<file path="src/rtl/uart_tx_fifo_engine.sv">
// uart_tx_fifo_engine: FIFO-buffered 8N1 UART transmitter; define UART_TX_PARITY_EN to add an even-parity bit
module uart_tx_fifo_engine #(
   parameter int CLK_RATE   = 100000000,
   parameter int BAUD_RATE  = 9600,
   parameter int FIFO_DEPTH = 16,
   localparam int LW = $clog2(FIFO_DEPTH) + 1
) (
   input  logic          clk_i,
   input  logic          rst_i,
   input  logic          tx_valid_i,
   input  logic [7:0]    tx_data_i,
   output logic          tx_ready_o,
   output logic          uart_o,
   output logic          busy_o,
   output logic [LW-1:0] fifo_level_o,
   output logic          frame_done_o
);
   localparam int DIV = CLK_RATE / BAUD_RATE;
   localparam int CW  = $clog2(DIV);
   localparam int AW  = $clog2(FIFO_DEPTH);
`ifdef UART_TX_PARITY_EN
   typedef enum logic [2:0] {IDLE, START, DATA, PARITY, STOP} state_t;
   logic par;
`else
   typedef enum logic [1:0] {IDLE, START, DATA, STOP} state_t;
`endif
   state_t state, state_n;
   logic [CW-1:0] cnt, cnt_n;
   logic [2:0] idx, idx_n;
   logic [7:0] sh, sh_n;
   logic line_n;
   logic [7:0] mem [FIFO_DEPTH];
   logic [AW-1:0] wr_ptr, rd_ptr;
   logic [LW-1:0] level;
   logic push, pop, bit_end;
   assign bit_end      = cnt == CW'(DIV - 1);
   assign tx_ready_o   = level != LW'(FIFO_DEPTH);
   assign push         = tx_valid_i & tx_ready_o;
   assign fifo_level_o = level;
   assign busy_o       = (state != IDLE) || (level != '0);
   assign frame_done_o = (state == STOP) && bit_end;
   // next-state, shifter and line value; a pop loads the head byte and starts the start bit
   always_comb begin
      pop     = 1'b0;
      state_n = state;
      cnt_n   = bit_end ? '0 : cnt + 1'b1;
      idx_n   = idx;
      sh_n    = sh;
      line_n  = uart_o;
      case (state)
         IDLE: begin
            cnt_n = '0;
            if (level != '0) begin
               pop     = 1'b1;
               state_n = START;
               sh_n    = mem[rd_ptr];
               line_n  = 1'b0;
            end
         end
         START:
            if (bit_end) begin
               state_n = DATA;
               idx_n   = '0;
               line_n  = sh[0];
            end
         DATA:
            if (bit_end) begin
               sh_n  = sh >> 1;
               idx_n = idx + 1'b1;
               if (idx == 3'd7) begin
`ifdef UART_TX_PARITY_EN
                  state_n = PARITY;
                  line_n  = par;
`else
                  state_n = STOP;
                  line_n  = 1'b1;
`endif
               end else line_n = sh[1];
            end
`ifdef UART_TX_PARITY_EN
         PARITY:
            if (bit_end) begin
               state_n = STOP;
               line_n  = 1'b1;
            end
`endif
         STOP:
            if (bit_end) begin
               if (level != '0) begin
                  pop     = 1'b1;
                  state_n = START;
                  sh_n    = mem[rd_ptr];
                  line_n  = 1'b0;
               end else state_n = IDLE;
            end
         default: state_n = IDLE;
      endcase
   end
   // FSM, bit timing, shifter, registered line and FIFO bookkeeping
   always_ff @(posedge clk_i or negedge rst_i) begin
      if (!rst_i) begin
         state  <= IDLE;
         cnt    <= '0;
         idx    <= '0;
         sh     <= '0;
         uart_o <= 1'b1;
         wr_ptr <= '0;
         rd_ptr <= '0;
         level  <= '0;
      end else begin
         state  <= state_n;
         cnt    <= cnt_n;
         idx    <= idx_n;
         sh     <= sh_n;
         uart_o <= line_n;
         if (push) wr_ptr <= wr_ptr + 1'b1;
         if (pop) rd_ptr <= rd_ptr + 1'b1;
         level <= level + LW'(push) - LW'(pop);
      end
   end
   // FIFO storage, written on the push edge only
   always_ff @(posedge clk_i)
      if (push) mem[wr_ptr] <= tx_data_i;
`ifdef UART_TX_PARITY_EN
   // even parity of the byte entering the shifter
   always_ff @(posedge clk_i or negedge rst_i)
      if (!rst_i) par <= 1'b0;
      else if (pop) par <= ^mem[rd_ptr];
`endif
endmodule
</file>
<file path="config.mk">
export PLATFORM = ihp-sg13g2
export DESIGN_NAME = uart_tx_fifo_engine
export DESIGN_NICKNAME = d
export VERILOG_FILES = /design/src/rtl/uart_tx_fifo_engine.sv
export SDC_FILE = /design/constraint.sdc
export NUM_CORES = 1
export LEC_CHECK = 0
export ABC_AREA = 1
export BUFFER_PORTS_ARGS = -buffer_cell sg13g2_buf_2
export CELL_PAD_IN_SITES_DETAIL_PLACEMENT = 1
export CELL_PAD_IN_SITES_GLOBAL_PLACEMENT = 2
export CORE_ASPECT_RATIO = 0.8
export CORE_MARGIN = 25
export CORE_UTILIZATION = 38
export CTS_CLUSTER_DIAMETER = 60
export CTS_CLUSTER_SIZE = 7
export DETAILED_ROUTE_END_ITERATION = 10
export PLACE_DENSITY_LB_ADDON = 0.1
export SLEW_MARGIN = 5
export SYNTH_ARGS = -nofsm -noshare
export SYNTH_HDL_FRONTEND = slang
export SYNTH_SLANG_ARGS = --single-unit
</file>
<file path="constraint.sdc">
create_clock -name clk_i -period 1.2 [get_ports clk_i]
set_input_delay 0.24 -clock clk_i [delete_from_list [all_inputs] [get_ports clk_i]]
set_output_delay 0.24 -clock clk_i [all_outputs]
set_load 0.02 [all_outputs]
</file>
==> flow_summary_export.csv, run 1 <==
group,metric,value,unit
detailed_routing,drc,0,
sta,max_fanout_violation_count,1,
global_route,first_global_vias,7746,
synthesis,yosysUniqueCellTypes,32,
global_route,grt_max_degree,17,
detailed_routing,detailedRoute.firstPassIterationCount,4,
place,half_perimeter_wire_length_after_placement,24.3,mm
synthesis,synth_area_per_cell,16.0,um^2
synthesis,postSynthRegisterBits,169,
floorplanning,io_pins,20,
finish,post_route_core_utilization,54.2,%
power_and_ir_drop,switching_share,22.2,%
cts,cts.sinks,169,
synthesis,synth.yosys.seq_area_share,56.9,%
sta,layout_min_cycle_time,1400,ps
sta,worst-slew-pin-transition,334,ps
power_and_ir_drop,p_per_area,1050,mW/mm^2
power_and_ir_drop,internal_power,16.4,mW
synthesis,netlist_instances,908,
sta,holdWs,198,ps
finish,filler_cells_inserted,2459,
power_and_ir_drop,p_clk_share,28.0,%
detailed_routing,wl_per_cell,26.1,um
setup_path,startpoint_type,"flip-flop",
detailed_routing,totalWireLength,33.5,mm
cts,ctsHtreeMaxLevel,5,
cts,cts.reportedPaths.clkPinSlew,30,ps
sta,final_max_slew_viol_count,0,
finish,syn_to_final_growth,38.3,%
power_and_ir_drop,p_switching,4.68,mW
place,io_buffers,19,
setup_path,worstPathCellList,"nand3_1 > buf_2 > nor2_2 > inv_2 > buf_2 > nor3_2 > buf_2",
setup_path,timing_worst_setup_path_type,"flip-flop to output port",
place,pre_cts_ws,-163,ps
finish,layout-drive-gt1-share,27.2,%
global_route,antenna_found_initial,0,
sta,final.period_utilization,117,%
detailed_routing,drt_iter0_markers,197,
sta,achievable-frequency,0.713,GHz
floorplanning,chipHeight,225,um
floorplanning,num_tap_cells,0,
setup_path,critical_path_required,960,ps
setup_path,timing.critical_path.slowest_cell_delay,180,ps
cts,clock_tree.root_cell,"buf_8",
synthesis,synth_area_leaders,"dfrbpq_1, nand2_1, o21ai_1",
finish,final-seq-area,0.00829,mm^2
floorplanning,placementRows,45,
sta,final_critical_path_setup_slack,-202,ps
global_route,track_usage,7.32,%
detailed_routing,ant_nets,0,
setup_path,timing.critical_path.arrival,1160,ps
cts,worst_skew_pair.late_latency,390,ps
synthesis,yosys.area.top_type_share,56.9,%
global_route,global_route_wire_length_before_repair,51.7,mm
setup_path,cp-end-kind,"output port",
detailed_routing,via_per_inst,5.43,
synthesis,synth_warn,1,
synthesis,synth_common_cells,"nand2_1, dfrbpq_1, o21ai_1",
finish,layout.nets,1291,
floorplanning,start_util,39.2,%
finish,n_antenna_cell,0,
floorplanning,dieArea,0.0605,mm^2
power_and_ir_drop,combinationalPowerShare,18.0,%
cts,tritoncts,"built",
global_route,grt.overflow.total,0,
outcome,violations_in_the_final_reports,"fanout limit, setup timing",
worst_hold_path,min-delay-path-class,"primary input to flip-flop",
setup_path,critPathSlowestCell,"dfrbpq_2",
power_and_ir_drop,seq_power_share,54.0,%
detailed_routing,route.vias.total,6983,
place,globalplace.congestion,0.460,
floorplanning,placeableCoreArea,0.0371,mm^2
sta,final_hold_viol_count,0,
cts,cts_max_path_buffers,3,
flow_run,max_cap_violations,0,
setup_path,crit_path_frequent_cell,"buf_2",
sta,fin_skew,13.9,ps
sta,setup_repair_after_global_routing_missed_its_margin,"true",
cts,tritoncts.num_buffers,49,
synthesis,yosysTopAreaCell,"dfrbpq_1",
floorplanning,dieWidth,269,um
power_and_ir_drop,power.ir.vdd_worst,23.4,mV
outcome,run_status,"finished with violations",
sta,finalSetupViolCount,155,
sta,maxSlewHeadroom,86.7,%
finish,multi_input_area,0.00611,mm^2
synthesis,synth_top_flop_cell,"dfrbpq_1",
synthesis,synth_most_common_cell,"nand2_1",
power_and_ir_drop,power.leakage,1090,nW
synthesis,cell_area_after_synthesis,0.0146,mm^2
setup_path,worst-path-max-fanout,2,
metrics by stage:
stage                     instance area (um^2)  instances  total power [mW]  TNS, ps
after floorplan                          15800       1035              13.4    -4950
after global placement                   17300       1190              14.5    -3300
after detailed placement                 17300       1190              14.6    -5950
after CTS                                19600       1280              20.8    -6530
after global routing                     20100       1287              22.1   -30280
final                                    20100       1287              21.1   -11390
critical path: cells and delay by family, from the launching register on:
family | cells | cell delay [ps]
buffers and inverters | 4 | 340
flip-flops | 1 | 180
AND/OR/NAND/NOR | 3 | 260
flip-flops by register name, indices dropped and copies added, names as in the netlist:
| name | flops |
|---|---|
| cnt | 14 |
| state | 2 |
| idx | 3 |
| rd_ptr | 4 |
| sh | 8 |
| wr_ptr | 4 |
| mem | 128 |
| uart_o | 1 |
| fifo_level_o | 5 |
per-layer routing:
layer	global-route usage (%)	wire length (um)
Metal5	0	0
Metal3	12.7	15600
Metal2	16.9	17900
Metal4	0.0212	109
timing repair:
item / 4_1_cts / 5_1_grt
hold buffers: 0 / 1
hold endpoints to repair: 0 / 1
gates cloned: 0 / 0
resized for setup: 97 / 120
setup buffers: 33 / 25
setup endpoints to repair: 128 / 165
pin swaps: 27 / 28
logic make-up after synthesis:
| group | synth area share (%) |
|---|---|
| compound gates | 13.2 |
| xor+xnor | 0.897 |
| buf+inv | 4.93 |
| flops | 56.9 |
| mux | 0.249 |
| other cells | 0.0498 |
| simple gates | 23.9 |
power groups by stage:
stage          Clock, mW  Sequential (mW)  Combinational (mW)
2_1_floorplan          0             11.2                2.29
3_3_place_gp           0             11.3                3.14
3_5_place_dp           0             11.3                3.26
4_1_cts             5.98             11.3                3.49
5_1_grt             6.26             11.6                4.22
6_report            5.92             11.4                3.79
layout by cell type, fill, tap and decap left out, drive strengths merged:
master,n
buf,293
nand2,202
dfrbpq,169
o21ai,146
tiehi,128
nand3,81
inv,64
nand2b,60
a21oi,40
nor2,34
nor3,29
a22oi,15
xnor2,6
nor2b,4
xor2,3
nand4,2
nand3b,2
a221oi,2
mux2,2
a21o,2
nor4,1
and2,1
dlygate4sd3,1
cell type report:
| cell class | count | share of cell area, % |
|---|---|---|
| Multi-Input combinational cell | 632 | 30.3 |
| Tie cell | 128 | 4.61 |
| Inverter | 55 | 1.63 |
| Sequential cell | 169 | 41.2 |
| Clock inverter | 9 | 0.243 |
| Clock buffer | 49 | 7.47 |
| Timing Repair Buffer | 245 | 14.6 |
path summary, 6_finish.rpt:
kind	depth (start not counted)	end	slack, ps	startpoint
max in group asynchronous	4	sh[5]$_DFFE_PN0P_	400	rst_i
max	7	frame_done_o	-200	cnt[0]$_DFF_PN0_
min in group asynchronous	2	cnt[9]$_DFF_PN0_	410	rst_i
max reg2reg	13	fifo_level_o[2]$_DFF_PN0_	-180	cnt[7]$_DFF_PN0_
min	3	mem[9][4]$_DFFE_PP_	200	tx_data_i[4]
min reg2reg	2	idx[2]$_DFFE_PN0P_	280	idx[2]$_DFFE_PN0P_
Power figures use the tool's default switching activity.
==> run 2, diff against run 1 <==
- CORE_UTILIZATION: 38 -> 30
- REMOVE_ABC_BUFFERS: not set -> 1
==> run 2 against run 1 <==
- the run still ends with fanout limit, setup timing unresolved
- die area grew 21%
- core utilization down 10 points
- maximum frequency down 3.2%
- combinational power rose by 3%
- critical path type unchanged
==> flow_summary_export.csv, run 2 (same netlist as run 1, synthesis figures left out) <==
group,metric,value,unit
detailed_routing,wl_metal3,16.5,mm
finish,post_route_core_utilization,44.0,%
setup_path,timing.critical_path.arrival,1210,ps
setup_path,critical_path_required,960,ps
floorplanning,placeableCoreArea,0.0474,mm^2
finish,regMostFlops,"mem",
finish,layout-drive-gt1-share,28.5,%
sta,finalSetupViolCount,117,
global_route,grt_max_degree,17,
setup_path,critPathLaunch,"cnt[2]$_DFF_PN0_",
place,dp_cells,1182,
setup_path,startpoint_type,"flip-flop",
power_and_ir_drop,power.leakage,1710,nW
setup_path,reg2reg_setup_slack,-190,ps
floorplanning,chipHeight,247,um
sta,fin_skew,5.95,ps
finish,largest_reg_flops,128,
place,pre_cts_ws,-211,ps
sta,final.period_utilization,121,%
finish,layout_common_cells,"dfrbpq_1, o21ai_1, tiehi",
flow_run,max_cap_violations,0,
sta,final_max_slew_viol_count,0,
setup_path,timing_worst_setup_path_type,"flip-flop to output port",
cts,cts.sinks,169,
detailed_routing,wl_per_cell,27.5,um
sta,maxSlewHeadroom,88.0,%
sta,final_hold_viol_count,0,
finish,biggestRegsByFlops,"mem (128), cnt (14), sh (8)",
floorplanning,placementRows,51,
sta,holdWs,120,ps
setup_path,cp-end-kind,"output port",
floorplanning,io_pins,20,
detailed_routing,routed.top_layer,"Metal4",
detailed_routing,ant_nets,0,
global_route,grt.overflow.total,0,
global_route,antenna_found_initial,0,
floorplanning,start_util,30.7,%
power_and_ir_drop,p_per_area,1020,mW/mm^2
floorplanning,num_tap_cells,0,
floorplanning,dieWidth,296,um
detailed_routing,detailedRoute.firstPassIterationCount,4,
detailed_routing,metal2_wire_length,18.5,mm
global_route,track_usage,6.35,%
detailed_routing,via_per_inst,5.46,
place,half_perimeter_wire_length_after_placement,26.1,mm
cts,cts.reportedPaths.clkPinSlew,30,ps
floorplanning,dieArea,0.0732,mm^2
finish,layoutNonFillerInstCount,1285,
cts,worst_skew_pair.late_latency,380,ps
place,globalplace.congestion,0.439,
cts,ctsHtreeMaxLevel,5,
cts,cts_max_path_buffers,3,
place,io_buffers,19,
detailed_routing,detailroute.wirelength.metal4,336,um
worst_hold_path,min-delay-path-class,"primary input to asynchronous set/reset pin",
finish,syn_to_final_growth,43.2,%
setup_path,worst-path-max-fanout,2,
cts,tritoncts,"built",
finish,final_common_cell,"dfrbpq_1",
finish,n_antenna_cell,0,
setup_path,r2r_start,"cnt[2]$_DFF_PN0_",
finish,layout.nets,1289,
detailed_routing,route.vias.total,7022,
sta,setup_repair_after_global_routing_missed_its_margin,"true",
detailed_routing,drt_iter0_markers,263,
cts,clock_tree.root_cell,"buf_8",
sta,achievable-frequency,0.691,GHz
sta,layout_min_cycle_time,1450,ps
cts,tritoncts.num_buffers,49,
sta,final_critical_path_setup_slack,-248,ps
outcome,violations_in_the_final_reports,"fanout limit, setup timing",
sta,max_fanout_violation_count,1,
detailed_routing,totalWireLength,35.3,mm
power_and_ir_drop,power.ir.vdd_worst,13.1,mV
finish,final_design_instance_area_without_fill,0.0209,mm^2
sta,worst-slew-pin-transition,302,ps
outcome,run_status,"finished with violations",
place,dpl-instance-area,0.0172,mm^2
global_route,global_route_wire_length_before_repair,53.3,mm
global_route,first_global_vias,7611,
detailed_routing,drc,0,
## run 2: worst paths after layout
path,to,cells past startpoint
setup / recovery,frame_done_o,8
hold / removal,cnt[10]$_DFF_PN0_,1
setup reg to reg,cnt[13]$_DFF_PN0_,14
hold reg to reg,idx[1]$_DFFE_PN0P_,2
max in group asynchronous,sh[6]$_DFFE_PN0P_,3
min in group clk_i,mem[1][7]$_DFFE_PP_,3
## run 2: what timing repair did
item / in CTS / in global routing
setup buffers: 38 / 27
resized for setup: 96 / 175
hold buffers: 0 / 0
setup endpoints to repair: 92 / 163
pin swaps: 28 / 25
## run 2: stage by stage
stage                     setup TNS, ps  total power [mW]
final                             -5310              21.3
after global routing             -21920              22.3
after CTS                         -3490              20.7
after detailed placement          -3330              14.5
after global placement            -2900              14.4
after floorplan                  -34630              13.2
## run 2: layer usage
| metal | GRT usage (%) | vias up |
|---|---|---|
| Metal1 | - | 3797 |
| Metal2 | 14.7 | 3194 |
| Metal3 | 11.0 | 31 |
| Metal4 | 0 | 0 |
| Metal5 | 0 | - |
## run 2: layout make-up
class                   instances  area (um^2)
inverters                      55          321
fillers                      3207        26500
multi-input cells             632         6090
tie cells                     128          929
clock inverters                 9         49.0
clock buffers                  49         1500
flip-flops and latches        169         8290
repair buffers                243         3670
## run 2: worst max-delay path, stage by stage, from the launching register on
cell	delay (ps)
dfrbpq_1	180
nand3_1	100
buf_2	110
nor2_2	70
buf_2	90
inv_4	30
buf_8	70
nor3_2	70
buf_2	120
## run 2: power breakdown
group	internal, mW	switching (mW)
clock network	3.98	1.92
logic	2.10	1.82
registers	10.6	0.920
